`src/rtl/mem_update_ctrl_if.sv`:
```
// Bus bundle for mem_update_ctrl.
//   upd_*     : byte-stream update source (UART/JTAG loader) -> controller
//   cpu_cmd_* : VexRiscv dBus command -> controller
//   mem_*     : controller -> RAM / peripheral decode
// slave  : the controller's view.
// master : the view of the block(s) surrounding the controller.
interface mem_update_ctrl_if;
    logic        upd_valid;
    logic        upd_ready;
    logic [7:0]  upd_data;
    logic        upd_last;

    logic        cpu_cmd_valid;
    logic        cpu_cmd_ready;
    logic        cpu_cmd_wr;
    logic [31:0] cpu_cmd_addr;
    logic [31:0] cpu_cmd_data;
    logic [1:0]  cpu_cmd_size;

    logic        mem_valid;
    logic        mem_wr;
    logic [31:0] mem_addr;
    logic [31:0] mem_data;
    logic [1:0]  mem_size;

    modport slave (
        input  upd_valid, upd_data, upd_last,
        input  cpu_cmd_valid, cpu_cmd_wr, cpu_cmd_addr, cpu_cmd_data, cpu_cmd_size,
        output upd_ready, cpu_cmd_ready,
        output mem_valid, mem_wr, mem_addr, mem_data, mem_size
    );

    modport master (
        output upd_valid, upd_data, upd_last,
        output cpu_cmd_valid, cpu_cmd_wr, cpu_cmd_addr, cpu_cmd_data, cpu_cmd_size,
        input  upd_ready, cpu_cmd_ready,
        input  mem_valid, mem_wr, mem_addr, mem_data, mem_size
    );
endinterface

```
`src/rtl/mem_update_ctrl.sv`:
```
// Program-memory data-port owner. Shares the byte-enabled RAM port between the
// CPU dBus and a byte-stream image loader. An update stalls the CPU for one
// drain cycle, holds it in reset while bytes are written from address 0, keeps
// reset asserted for RESET_HOLD more cycles, then releases it.
// Ports:
//   clk, reset  : single clock, synchronous active-high reset
//   upd_start   : one-cycle request to begin an update (ignored unless idle)
//   bus         : upd_*/cpu_cmd_*/mem_* bundle (slave view)
//   cpu_reset   : OR'd into the CPU reset by the top level
//   busy        : high whenever not idle
//   upd_done    : one-cycle pulse in the final reset-hold cycle
module mem_update_ctrl #(
    parameter int MEM_ADDR_BITS = 11,
    parameter int RESET_HOLD    = 8
) (
    input  logic               clk,
    input  logic               reset,
    input  logic               upd_start,
    mem_update_ctrl_if.slave   bus,
    output logic               cpu_reset,
    output logic               busy,
    output logic               upd_done
);
    localparam int HW = (RESET_HOLD > 1) ? $clog2(RESET_HOLD) : 1;

    typedef enum logic [1:0] {IDLE, DRAIN, LOAD, HOLD} state_t;

    state_t                   state_q, state_d;
    logic [MEM_ADDR_BITS-1:0] cnt_q, cnt_d;
    logic [HW-1:0]            hold_q, hold_d;
    logic                     cpu_reset_q, cpu_reset_d;
    logic                     busy_q, busy_d;
    logic                     upd_done_q, upd_done_d;
    logic                     upd_ready_q, upd_ready_d;
    logic                     upd_hs;

    // upd_ready_q is high exactly while in LOAD, so this is the load handshake.
    assign upd_hs = bus.upd_valid & upd_ready_q;

    always_comb begin
        state_d = state_q;
        cnt_d   = cnt_q;
        hold_d  = hold_q;
        case (state_q)
            IDLE: begin
                cnt_d = '0;
                if (upd_start) state_d = DRAIN;
            end
            DRAIN: state_d = LOAD;
            LOAD: begin
                if (upd_hs) begin
                    cnt_d = cnt_q + 1'b1;   // wraps: overlong images overwrite from 0
                    if (bus.upd_last) begin
                        state_d = HOLD;
                        hold_d  = HW'(RESET_HOLD - 1);
                    end
                end
            end
            HOLD: begin
                if (hold_q == '0) begin
                    state_d = IDLE;
                    cnt_d   = '0;
                end else begin
                    hold_d = hold_q - 1'b1;
                end
            end
            default: state_d = IDLE;
        endcase

        // Status flags are registered from the next state so they line up
        // with the state they describe.
        cpu_reset_d = (state_d == LOAD) || (state_d == HOLD);
        busy_d      = (state_d != IDLE);
        upd_ready_d = (state_d == LOAD);
        upd_done_d  = (state_d == HOLD) && (hold_d == '0);
    end

    // RAM port mux: CPU passthrough when idle, loader bytes in LOAD, quiet otherwise.
    always_comb begin
        bus.cpu_cmd_ready = (state_q == IDLE);
        bus.upd_ready     = upd_ready_q;
        bus.mem_valid     = 1'b0;
        bus.mem_wr        = 1'b0;
        bus.mem_addr      = '0;
        bus.mem_data      = '0;
        bus.mem_size      = 2'd0;
        case (state_q)
            IDLE: begin
                bus.mem_valid = bus.cpu_cmd_valid;
                bus.mem_wr    = bus.cpu_cmd_wr;
                bus.mem_addr  = bus.cpu_cmd_addr;
                bus.mem_data  = bus.cpu_cmd_data;
                bus.mem_size  = bus.cpu_cmd_size;
            end
            LOAD: begin
                // Byte replicated on all lanes; size 0 selects the lane from addr[1:0].
                // Upper address bits are zero so loads never hit peripheral space.
                bus.mem_valid = upd_hs;
                bus.mem_wr    = 1'b1;
                bus.mem_addr  = {{(32-MEM_ADDR_BITS){1'b0}}, cnt_q};
                bus.mem_data  = {4{bus.upd_data}};
                bus.mem_size  = 2'd0;
            end
            default: ;
        endcase
    end

    always_ff @(posedge clk) begin
        if (reset) begin
            state_q     <= IDLE;
            cnt_q       <= '0;
            hold_q      <= '0;
            cpu_reset_q <= 1'b0;
            busy_q      <= 1'b0;
            upd_done_q  <= 1'b0;
            upd_ready_q <= 1'b0;
        end else begin
            state_q     <= state_d;
            cnt_q       <= cnt_d;
            hold_q      <= hold_d;
            cpu_reset_q <= cpu_reset_d;
            busy_q      <= busy_d;
            upd_done_q  <= upd_done_d;
            upd_ready_q <= upd_ready_d;
        end
    end

    assign cpu_reset = cpu_reset_q;
    assign busy      = busy_q;
    assign upd_done  = upd_done_q;
endmodule

```
`src/flat_wrapper.sv`:
```
// flat-port wrapper written by rule: the top's interface ports become plain ports
module mem_update_ctrl_flat 
#(
    parameter int MEM_ADDR_BITS = 11,
    parameter int RESET_HOLD    = 8
)
  (clk, reset, upd_start, cpu_reset, busy, upd_done, bus_upd_valid, bus_upd_data, bus_upd_last, bus_cpu_cmd_valid, bus_cpu_cmd_wr, bus_cpu_cmd_addr, bus_cpu_cmd_data, bus_cpu_cmd_size, bus_upd_ready, bus_cpu_cmd_ready, bus_mem_valid, bus_mem_wr, bus_mem_addr, bus_mem_data, bus_mem_size);
  mem_update_ctrl_if bus_i ();
  input  logic clk;
  input  logic reset;
  input  logic upd_start;
  output logic cpu_reset;
  output logic busy;
  output logic upd_done;
  input wire logic [$bits(bus_i.upd_valid)-1:0] bus_upd_valid;
  input wire logic [$bits(bus_i.upd_data)-1:0] bus_upd_data;
  input wire logic [$bits(bus_i.upd_last)-1:0] bus_upd_last;
  input wire logic [$bits(bus_i.cpu_cmd_valid)-1:0] bus_cpu_cmd_valid;
  input wire logic [$bits(bus_i.cpu_cmd_wr)-1:0] bus_cpu_cmd_wr;
  input wire logic [$bits(bus_i.cpu_cmd_addr)-1:0] bus_cpu_cmd_addr;
  input wire logic [$bits(bus_i.cpu_cmd_data)-1:0] bus_cpu_cmd_data;
  input wire logic [$bits(bus_i.cpu_cmd_size)-1:0] bus_cpu_cmd_size;
  output wire logic [$bits(bus_i.upd_ready)-1:0] bus_upd_ready;
  output wire logic [$bits(bus_i.cpu_cmd_ready)-1:0] bus_cpu_cmd_ready;
  output wire logic [$bits(bus_i.mem_valid)-1:0] bus_mem_valid;
  output wire logic [$bits(bus_i.mem_wr)-1:0] bus_mem_wr;
  output wire logic [$bits(bus_i.mem_addr)-1:0] bus_mem_addr;
  output wire logic [$bits(bus_i.mem_data)-1:0] bus_mem_data;
  output wire logic [$bits(bus_i.mem_size)-1:0] bus_mem_size;
  assign bus_i.upd_valid = bus_upd_valid;
  assign bus_i.upd_data = bus_upd_data;
  assign bus_i.upd_last = bus_upd_last;
  assign bus_i.cpu_cmd_valid = bus_cpu_cmd_valid;
  assign bus_i.cpu_cmd_wr = bus_cpu_cmd_wr;
  assign bus_i.cpu_cmd_addr = bus_cpu_cmd_addr;
  assign bus_i.cpu_cmd_data = bus_cpu_cmd_data;
  assign bus_i.cpu_cmd_size = bus_cpu_cmd_size;
  assign bus_upd_ready = bus_i.upd_ready;
  assign bus_cpu_cmd_ready = bus_i.cpu_cmd_ready;
  assign bus_mem_valid = bus_i.mem_valid;
  assign bus_mem_wr = bus_i.mem_wr;
  assign bus_mem_addr = bus_i.mem_addr;
  assign bus_mem_data = bus_i.mem_data;
  assign bus_mem_size = bus_i.mem_size;
  mem_update_ctrl #(.MEM_ADDR_BITS(MEM_ADDR_BITS), .RESET_HOLD(RESET_HOLD)) u_core (.clk(clk), .reset(reset), .upd_start(upd_start), .bus(bus_i), .cpu_reset(cpu_reset), .busy(busy), .upd_done(upd_done));
endmodule
```
`config.mk`:
```
export PLATFORM = ihp-sg13g2
export DESIGN_NAME = mem_update_ctrl_flat
export DESIGN_NICKNAME = d
export VERILOG_FILES = /design/src/rtl/mem_update_ctrl_if.sv /design/src/rtl/mem_update_ctrl.sv /design/src/flat_wrapper.sv
export SDC_FILE = /design/constraint.sdc
export NUM_CORES = 1
export LEC_CHECK = 0
export ABC_AREA = 1
export ABC_CLOCK_PERIOD_IN_PS = 900
export CAP_MARGIN = 20
export CORE_MARGIN = 25
export CORE_UTILIZATION = 28
export CTS_CLUSTER_DIAMETER = 50
export DETAILED_ROUTE_END_ITERATION = 6
export DONT_BUFFER_PORTS = 1
export HOLD_SLACK_MARGIN = 0.15
export PLACE_DENSITY_LB_ADDON = 0.15
export SKIP_CTS_REPAIR_TIMING = 1
export SLEW_MARGIN = 10
export SYNTH_ARGS = -nofsm -noshare
export SYNTH_HDL_FRONTEND = slang
export SYNTH_SLANG_ARGS = --single-unit
```
`constraint.sdc`:
```
create_clock -name clk -period 0.9 [get_ports clk]
set_input_delay 0.045 -clock clk [delete_from_list [all_inputs] [get_ports clk]]
set_output_delay 0.045 -clock clk [all_outputs]
set_load 0.02 [all_outputs]
```
After elaboration in Yosys (flattened, before gate mapping) --
Index checks and enable logic that the tools add are counted.
Word-level totals: input port bits 81, output and inout port bits 73, flip-flop bits (word level) 20
Cells by class: $add $sub $neg 2, bitwise logic cells 1, equal/unequal tests 7, reduce and logical (&&, ||, !) cells 8, mux-type cells 17
Operator list (count):
- $pmux 32 s2 | 2
- $pmux 11 s3 | 1
- $mux 11 | 2
- $add 11x1->11 const B | 1
- $mux 2 | 5
- $mux 3 | 3
- $eq 2x2->1 const B | 4
- $pmux 2 s4 | 1
- $logic_not 3->1 | 2
- $pmux 3 s2 | 1
- $ne 2x1->1 const B | 2
- $pmux 1 s2 | 2
- $reduce_and 3->1 | 1
- $reduce_bool 3->1 | 1
- $sub 3x1->3 const B | 1
- $eq 2x1->1 const B | 1
- $logic_not 2->1 | 1
- $reduce_bool 2->1 | 1
- $and 1x1->1 | 1
- $logic_and 1x1->1 | 1
- $logic_or 1x1->1 | 1

Longest topological paths before layout --
Gate-level depths: netlist of the first run.
word-level depth 5, depth in mapped cells 9, depth with buffers taken out 9

Least setup slack after synthesis of the first run --
OpenSTA, ideal clock, no wires.
path type register -> register, start reg u_core.cpu_reset (netlist name), end reg u_core.cnt_q[10], slack -0.105 ns, data arrival time 0.888 ns, cell stages (with the launch flop) 10, required time 0.782 ns, path buffers 0, setup time 0.118 ns, cells stage by stage dfrbpq_1 -> inv_1 -> nor2_2 -> inv_1 -> nor2_2 -> a21oi_2 -> nand2_2 -> nor2_2 -> nand3_1 -> nor2b_1
RTL lines:
- end signal: assignment | line mem_update_ctrl.sv:119 | cnt_q <= cnt_d;
- end: declaration | line mem_update_ctrl.sv:29 | logic [MEM_ADDR_BITS-1:0] cnt_q, cnt_d;

==> impl_metrics.tcl, run 1 <==
set metrics [dict create \
    vias 1932 \
    slew_violations 0 \
    antenna_found_initial 0 \
    globalRoutemetal2Util_pct 12.9 \
    grt_max_degree 10 \
    setup_ws_ns -0.204 \
    cp_max_fo 7 \
    maxSlewHeadroom_pct 90.8 \
    stdcell_area_um2 4810 \
    worstHoldPathType "in -> out" \
    powerDensity_nw_per_um2 582 \
    grt_pass1_wl_mm 13.6 \
    area_growth_pct 77.1 \
    finalHoldViolCount 0 \
    cts-htree-levels 2 \
    initial_core_util_pct 29.4 \
    total_power_mw 2.80 \
    cts_sinks 19 \
    rsz0062_at_grt "yes" \
    place_congestion 0.638 \
    max_cap_viol_count 0 \
    final_common_cell "buf_2" \
    tap_cells 0 \
    worst_slew_pin_slew_ns 0.230 \
    gr-usage-metal3_pct 10.3 \
    yosysWarnings 1 \
    start_kind "register" \
    tritoncts "built" \
    crit_arrival_ns 1.06 \
    synthCells 242 \
    die_x_um 149 \
    criticalPathCategory "reg -> out" \
    cts_root_buffer "buf_4" \
    syn_area_per_cell_um2 11.2 \
    p_leak_nw 320 \
    status "finished with violations" \
    critPathCaptureType "primary output" \
    setup_violations 82 \
    cts_buffers 5 \
    dr.pass1.iters 4 \
    core.rowCount 25 \
    core_area_um2 9250 \
    die_y_um 149 \
    postPlaceCellArea_um2 3820 \
    drv_fanout 1 \
    viasPerCell 4.93 \
    totalWireLength_mm 10.7 \
    ant_nets 0 \
    grtUsageTotal_pct 5.75 \
    port_buffers 0 \
    drive_gt1_share_pct 41.1 \
    violations "max-fanout violations, negative setup slack" \
    post-route-drc-count 0 \
    grt_util_metal4_pct 0 \
    layout_common_cells "buf_2 (65), inv_1 (51), o21ai_1 (49)" \
    ir_worst_vdd_mv 7.67 \
    diodes 0 \
    grt.overflow.total 0 \
    cts_buffer_depth 2 \
    ys_seq_area_share_pct 34.2 \
    fin_crit_sh_pct 123 \
    grt_pass1_vias 1927 \
    worstPathRequired_ns 0.85 \
    clk_pin_slew_ns 0.04 \
    ys_ff_latch 19 \
    dieArea_um2 22100 \
    drtIter0Drc 124 \
    period_needed_ns 1.10 \
    io_pins 154 \
    post-dp-hpwl_mm 8.68 \
    ys_types 20 \
    syn_area_um2 2720 \
    worstSkewPairLatency_ns 0.19 \
    fmax_mhz 906 \
    wl_per_cell_um 27.2 \
    skew_ns 0.00365 \
    top_usage_layer "Metal2" \
    nNetsFinal 472 \
]
-- state kept, by name, indices dropped and copies added (netlist names) --
register	count
u_core.cnt_q	11
u_core.hold_q	3
u_core.busy	1
u_core.upd_done	1
u_core.bus.upd_ready	1
u_core.state_q	1
u_core.cpu_reset	1
-- worst paths after layout --
| kind | startpoint | endpoint | slack [ns] | cells past startpoint |
|---|---|---|---|---|
| max | u_core.cpu_reset$_SDFF_PP0_ | bus_mem_data[8] | -0.20 | 7 |
| min | bus_cpu_cmd_addr[17] | bus_mem_addr[17] | 0.24 | 2 |
| max reg2reg | u_core.cpu_reset$_SDFF_PP0_ | u_core.cnt_q[5]$_SDFFE_PP0P_ | -0.16 | 10 |
| min reg2reg | u_core.cnt_q[9]$_SDFFE_PP0P_ | u_core.cnt_q[9]$_SDFFE_PP0P_ | 0.31 | 2 |
-- report_power, final --
| group | internal (mW) | switching, mW |
|---|---|---|
| registers | 1.17 | 0.0130 |
| logic | 0.589 | 0.597 |
| clock network | 0.232 | 0.203 |
-- stage by stage --
stage	TNS, ns	util [%]	hold slack (ns)	setup WS (ns)	std cells
6_report	-9.47	52.0	0.236	-0.204	392
5_1_grt	-17.76	52.0	0.240	-0.313	392
4_1_cts	-14.86	42.2	-0.102	-0.253	377
3_5_place_dp	-0.974	41.2	0.107	-0.0652	369
3_3_place_gp	-0.741	41.2	0.104	-0.0627	369
2_1_floorplan	-0.168	-	0.187	-0.0372	260
-- synthesized netlist by cell type, drive strengths merged --
| master | count | share of area, % |
|---|---|---|
| nand3 | 8 | 2.7 |
| a21oi | 11 | 4.1 |
| dfrbpq | 19 | 34 |
| inv | 54 | 11 |
| o21ai | 49 | 16 |
| nand2 | 37 | 10 |
| buf | 10 | 2.7 |
| nand2b | 1 | 0.33 |
| nor2 | 13 | 4.0 |
| nor3 | 9 | 4.1 |
| and2 | 1 | 0.33 |
| nor2b | 26 | 8.7 |
| nand4 | 1 | 0.40 |
| a221oi | 1 | 0.53 |
| nor4 | 1 | 0.40 |
| tiehi | 1 | 0.27 |
-- cell families after synthesis --
kind of cell	share of synthesized area [%]
AOI/OAI and AO/OA	21.0
buffers and inverters	13.5
DFF	34.2
other	0.267
and+or+nand+nor	31.0
-- metal layers --
layer	vias to the layer above	wire length (um)
Metal1	1048	-
Metal2	866	5550
Metal3	18	5040
Metal4	0	76
Metal5	-	0
-- critical path, stage by stage (launching register included) --
cell	delay, ns
dfrbpq_2	0.22
inv_2	0.04
nor2_2	0.10
buf_2	0.12
buf_8	0.09
nand2_2	0.07
o21ai_1	0.08
buf_2	0.15
-- final cells by class --
type | instances | area, um2
sequential | 19 | 938
multi-input combinational | 158 | 1590
clock buffer | 7 | 87.1
fill | 543 | 4440
clock inverter | 1 | 5.44
inverter | 54 | 305
tie | 19 | 138
timing repair buffer | 134 | 1750
No activity file was read; power rests on OpenSTA's default activity.
==> inputs of run 2 (changes only) <==
SKIP_CTS_REPAIR_TIMING = unset   (was 1)
==> run 2 against run 1 <==
  * First-iteration DRC count decreased by 26%
  * Clock skew is 0.00099 ns higher
  * Critical path type unchanged
  * Final area shrank 0.26%
  * Largest power group is now sequential cells
  * Largest cell class unchanged
  * Flip-flop and latch count stayed put
  * The run ends with negative setup slack unresolved
==> impl_metrics.tcl, run 2 (synthesized netlist as in run 1, its figures left out) <==
set metrics [dict create \
    diodes 0 \
    dr.pass1.iters 4 \
    combPwrFrac_pct 41.8 \
    drv_fanout 0 \
    worst_slew_pin_slew_ns 0.210 \
    crit_arrival_ns 1.00 \
    internal_power_mw 1.97 \
    seq_power_share_pct 42.5 \
    power_switching_mw 0.804 \
    dieArea_um2 22100 \
    post-dp-hpwl_mm 8.68 \
    grtUsageTotal_pct 5.97 \
    hold_depth 2 \
    grt.overflow.total 0 \
    io_pins 154 \
    core_area_um2 9250 \
    cp_max_fo 7 \
    min_from "bus_cpu_cmd_addr[17]" \
    critPathCaptureType "primary output" \
    holdPathEnd "bus_mem_addr[17]" \
    violations "negative setup slack" \
    cts_buffer_depth 2 \
    total_power_mw 2.78 \
    finalNonFillerCells 396 \
    start_kind "register" \
    vias 2009 \
    rsz0062_at_grt "yes" \
    reg2reg_depth 10 \
    place_congestion 0.638 \
    die_x_um 149 \
    top_register "u_core.cnt_q" \
    criticalPathCategory "reg -> out" \
    layout_common_cells "buf_2 (66), inv_1 (51), o21ai_1 (49)" \
    maxSlewHeadroom_pct 91.6 \
    cts_buffers 5 \
    tritoncts "built" \
    r2r_slack_ns -0.14 \
    worst_r2r_endpoint "u_core.cnt_q[8]$_SDFFE_PP0P_" \
    skew_ns 0.00464 \
    post-route-drc-count 0 \
    totalWireLength_mm 10.5 \
    finalHoldViolCount 0 \
    port_buffers 0 \
    drtIter0Drc 92 \
    ant_nets 0 \
    p_leak_nw 318 \
    slew_violations 0 \
    p_sw_share_pct 29.0 \
    wl_per_cell_um 26.6 \
    ir_worst_vdd_mv 4.89 \
    cts-htree-levels 2 \
    grt_pass1_vias 1990 \
    fin_crit_sh_pct 116 \
    fmax_mhz 957 \
    worstPathRequired_ns 0.85 \
    clk_pin_slew_ns 0.04 \
    setup_ws_ns -0.144 \
    final_common_cell "buf_2" \
    whs_ns 0.236 \
    post-place-ws_ns -0.0652 \
    status "finished with violations" \
    cts_root_buffer "buf_4" \
    die_y_um 149 \
    grt_pass1_wl_mm 14.2 \
    top_regs "u_core.cnt_q (11), u_core.hold_q (3)" \
    area_growth_pct 76.6 \
    nNetsFinal 476 \
    antenna_found_initial 0 \
    worstHoldPathType "in -> out" \
    setup_violations 85 \
    worstSkewPairLatency_ns 0.19 \
    grt_max_degree 10 \
    max_cap_viol_count 0 \
    p_clk_share_pct 15.7 \
    cts_sinks 19 \
    viasPerCell 5.07 \
    period_needed_ns 1.04 \
    dp_cells 369 \
    tap_cells 0 \
    largest_reg_flops 11 \
    core.rowCount 25 \
    reg2reg_from "u_core.cpu_reset$_SDFF_PP0_" \
    initial_core_util_pct 29.4 \
    drive_gt1_share_pct 40.2 \
    powerDensity_nw_per_um2 578 \
]
## run 2: stage by stage
step                      cell area [um2]  util (%)  TNS [ns]
final                                4800      51.9     -8.14
after global placement               3820      41.2    -0.741
after global routing                 4800      51.9    -16.12
after detailed placement             3820      41.2    -0.974
after CTS                            4210      45.5     -9.23
after floorplan                      2860         -    -0.168
## run 2: power by group through the flow
| stage | clock [mW] | sequential [mW] | combinational (mW) |
|---|---|---|---|
| floorplan | 0 | 1.20 | 0.450 |
| global placement | 0 | 1.19 | 0.817 |
| global route | 0.493 | 1.18 | 1.24 |
| CTS | 0.447 | 1.18 | 0.915 |
| finish | 0.435 | 1.18 | 1.16 |
| detailed placement | 0 | 1.19 | 0.817 |
## run 2: worst max path at each step
stage | from | end | depth (start not counted)
after floorplan | u_core.hold_q[0]$_SDFF_PP0_ | u_core.cnt_q[10]$_SDFFE_PP0P_ | 7
after global placement | u_core.cpu_reset$_SDFF_PP0_ | u_core.cnt_q[7]$_SDFFE_PP0P_ | 9
after detailed placement | u_core.cpu_reset$_SDFF_PP0_ | u_core.cnt_q[5]$_SDFFE_PP0P_ | 9
after CTS | u_core.cpu_reset$_SDFF_PP0_ | bus_mem_data[8] | 7
after global routing | u_core.cpu_reset$_SDFF_PP0_ | bus_mem_data[18] | 7
final | u_core.cpu_reset$_SDFF_PP0_ | bus_mem_data[26] | 7
## run 2: final cells by class
| type | instances | area (um2) |
|---|---|---|
| Fill cell | 545 | 4450 |
| Timing Repair Buffer | 138 | 1740 |
| Multi-Input combinational cell | 158 | 1580 |
| Sequential cell | 19 | 938 |
| Inverter | 54 | 308 |
| Tie cell | 19 | 138 |
| Clock buffer | 7 | 87.1 |
| Clock inverter | 1 | 5.44 |
## run 2: layer usage
layer	track usage, %	share of wire (%)	routed length (um)	up-vias
Metal3	10.5	48	5090	40
Metal5	0	0	0	-
Metal1	-	-	-	1059
Metal4	0	1.4	146	0
Metal2	13.8	50	5280	910
## run 2: repair_timing
item                                    CTS  global route
endpoints found under the hold margin    19             0
hold buffers                              3             0
pin swaps                                12            14
endpoints found under the setup margin   79            85
setup buffers                             5            10
gates resized for setup                  42            56
## run 2: critical path: stages (launching register included)
cell and delay, ns:
dfrbpq_2 0.21, inv_2 0.04, nor2_2 0.09, buf_2 0.11
buf_8 0.09, nand2_2 0.08, o21ai_1 0.06, buf_2 0.13
==> inputs of run 3 (changes only) <==
RECOVER_POWER = 50   (was unset)
==> run 3 against run 2 <==
  * The run still ends with negative setup slack unresolved
  * Sequential share of layout area is essentially flat
  * Die area is the same
  * Flip-flop and latch count is the same
  * Via count is the same
  * Power is essentially flat
  * Register-to-register slack is essentially flat
  * Clock skew is the same
  * Final area is essentially flat
  * Utilization is essentially flat
  * Largest power group unchanged
==> impl_metrics.tcl, run 3 (synthesized netlist as in run 1, its figures left out) <==
set metrics [dict create \
    slew_violations 0 \
    stdcell_area_um2 4800 \
    viasPerCell 5.07 \
    port_buffers 0 \
    critPathCaptureType "primary output" \
    area_growth_pct 76.6 \
    rsz0062_at_grt "yes" \
    fin_crit_sh_pct 116 \
    whs_ns 0.236 \
    ir_worst_vdd_mv 4.89 \
    io_pins 154 \
    antenna_found_initial 0 \
    start_kind "register" \
    p_leak_nw 318 \
    worstHoldPathType "in -> out" \
    cts_sinks 19 \
    grt.overflow.total 0 \
    grtUsageTotal_pct 5.97 \
    post-dp-hpwl_mm 8.68 \
    max_cap_viol_count 0 \
    dieArea_um2 22100 \
    finalNonFillerCells 396 \
    maxSlewHeadroom_pct 91.6 \
    skew_ns 0.00464 \
    dr.pass1.iters 4 \
    cts_buffers 5 \
    initial_core_util_pct 29.4 \
    post-place-ws_ns -0.0652 \
    cp_max_fo 7 \
    violations "negative setup slack" \
    grt_max_degree 10 \
    drtIter0Drc 92 \
    fmax_mhz 957 \
    largest_reg_flops 11 \
    totalWireLength_mm 10.5 \
    fin_util_pct 51.9 \
    diodes 0 \
    vias 2009 \
    fillCellCount 546 \
    post-route-drc-count 0 \
    tap_cells 0 \
    setup_violations 85 \
    crit_arrival_ns 1.00 \
    cts_buffer_depth 2 \
    die_x_um 149 \
    ant_nets 0 \
    cts_root_buffer "buf_4" \
    r2r_slack_ns -0.14 \
    worstPathRequired_ns 0.85 \
    cts-htree-levels 2 \
    period_needed_ns 1.04 \
    grt_pass1_vias 1990 \
    criticalPathCategory "reg -> out" \
    place_congestion 0.638 \
    crit_start "u_core.cpu_reset$_SDFF_PP0_" \
    core.rowCount 25 \
    reg2reg_from "u_core.cpu_reset$_SDFF_PP0_" \
    powerDensity_nw_per_um2 578 \
    drive_gt1_share_pct 39.9 \
    drv_fanout 0 \
    top_register "u_core.cnt_q" \
    core_area_um2 9250 \
    wl_per_cell_um 26.6 \
    tritoncts "built" \
    postPlaceCellArea_um2 3820 \
    worst_slew_pin_slew_ns 0.210 \
    min_from "bus_cpu_cmd_addr[17]" \
    worstSkewPairLatency_ns 0.19 \
    final_common_cell "buf_2" \
    setup_ws_ns -0.144 \
    finalHoldViolCount 0 \
    layout_common_cells "buf_2 (66), inv_1 (51), o21ai_1 (49)" \
    dp_cells 369 \
    grt_pass1_wl_mm 14.2 \
    die_y_um 149 \
    top_regs "u_core.cnt_q (11), u_core.hold_q (3)" \
    status "finished with violations" \
    nNetsFinal 476 \
    clk_pin_slew_ns 0.04 \
    finalSetupTns_ns -8.14 \
    total_power_mw 2.78 \
]
## run 3: cell types whose count changed in the layout (fill, tap and decap cells not counted)
cell / delta
dfrbpq_1: +1
dfrbpq_2: -1
## run 3: worst paths after layout
check / end / depth (start not counted)
worst min register to register: u_core.cnt_q[9]$_SDFFE_PP0P_ / 2
worst max-delay path: bus_mem_data[26] / 7
worst min-delay path: bus_mem_addr[17] / 2
worst max register to register: u_core.cnt_q[8]$_SDFFE_PP0P_ / 10
## run 3: final cells by class
type | instances | area [um2] | share of cell area, %
multi-input combinational | 158 | 1580 | 33.0
sequential | 19 | 936 | 19.5
clock buffer | 7 | 87.1 | 1.81
inverter | 54 | 308 | 6.43
tie | 19 | 138 | 2.87
timing repair buffer | 138 | 1740 | 36.3
clock inverter | 1 | 5.44 | 0.113
## run 3: worst max-delay path, cell delays in order, from the launching register on
cell and delay [ns]:
dfrbpq_2 0.21, inv_2 0.04, nor2_2 0.09, buf_2 0.11, buf_8 0.09, nand2_2 0.08, o21ai_1 0.06, buf_2 0.13
## run 3: per-layer routing
layer	part of all wire, %	up-vias	routed length (um)	GRT usage (%)
Metal1	-	1059	-	-
Metal2	50	910	5270	13.8
Metal3	48	40	5090	10.5
Metal4	1.4	0	146	0
Metal5	0	-	0	0
## run 3: power by group
| group | internal [mW] | switching (mW) |
|---|---|---|
| clock | 0.232 | 0.203 |
| sequential | 1.17 | 0.0127 |
| combinational | 0.570 | 0.589 |
| total | 1.97 | 0.804 |
## run 3: repair_timing
item                                    in CTS  in global routing
endpoints found under the hold margin       19                  0
hold buffers                                 3                  0
setup buffers                                5                 10
pin swaps                                   12                 14
resized for setup                           42                 56
endpoints found under the setup margin      79                 85
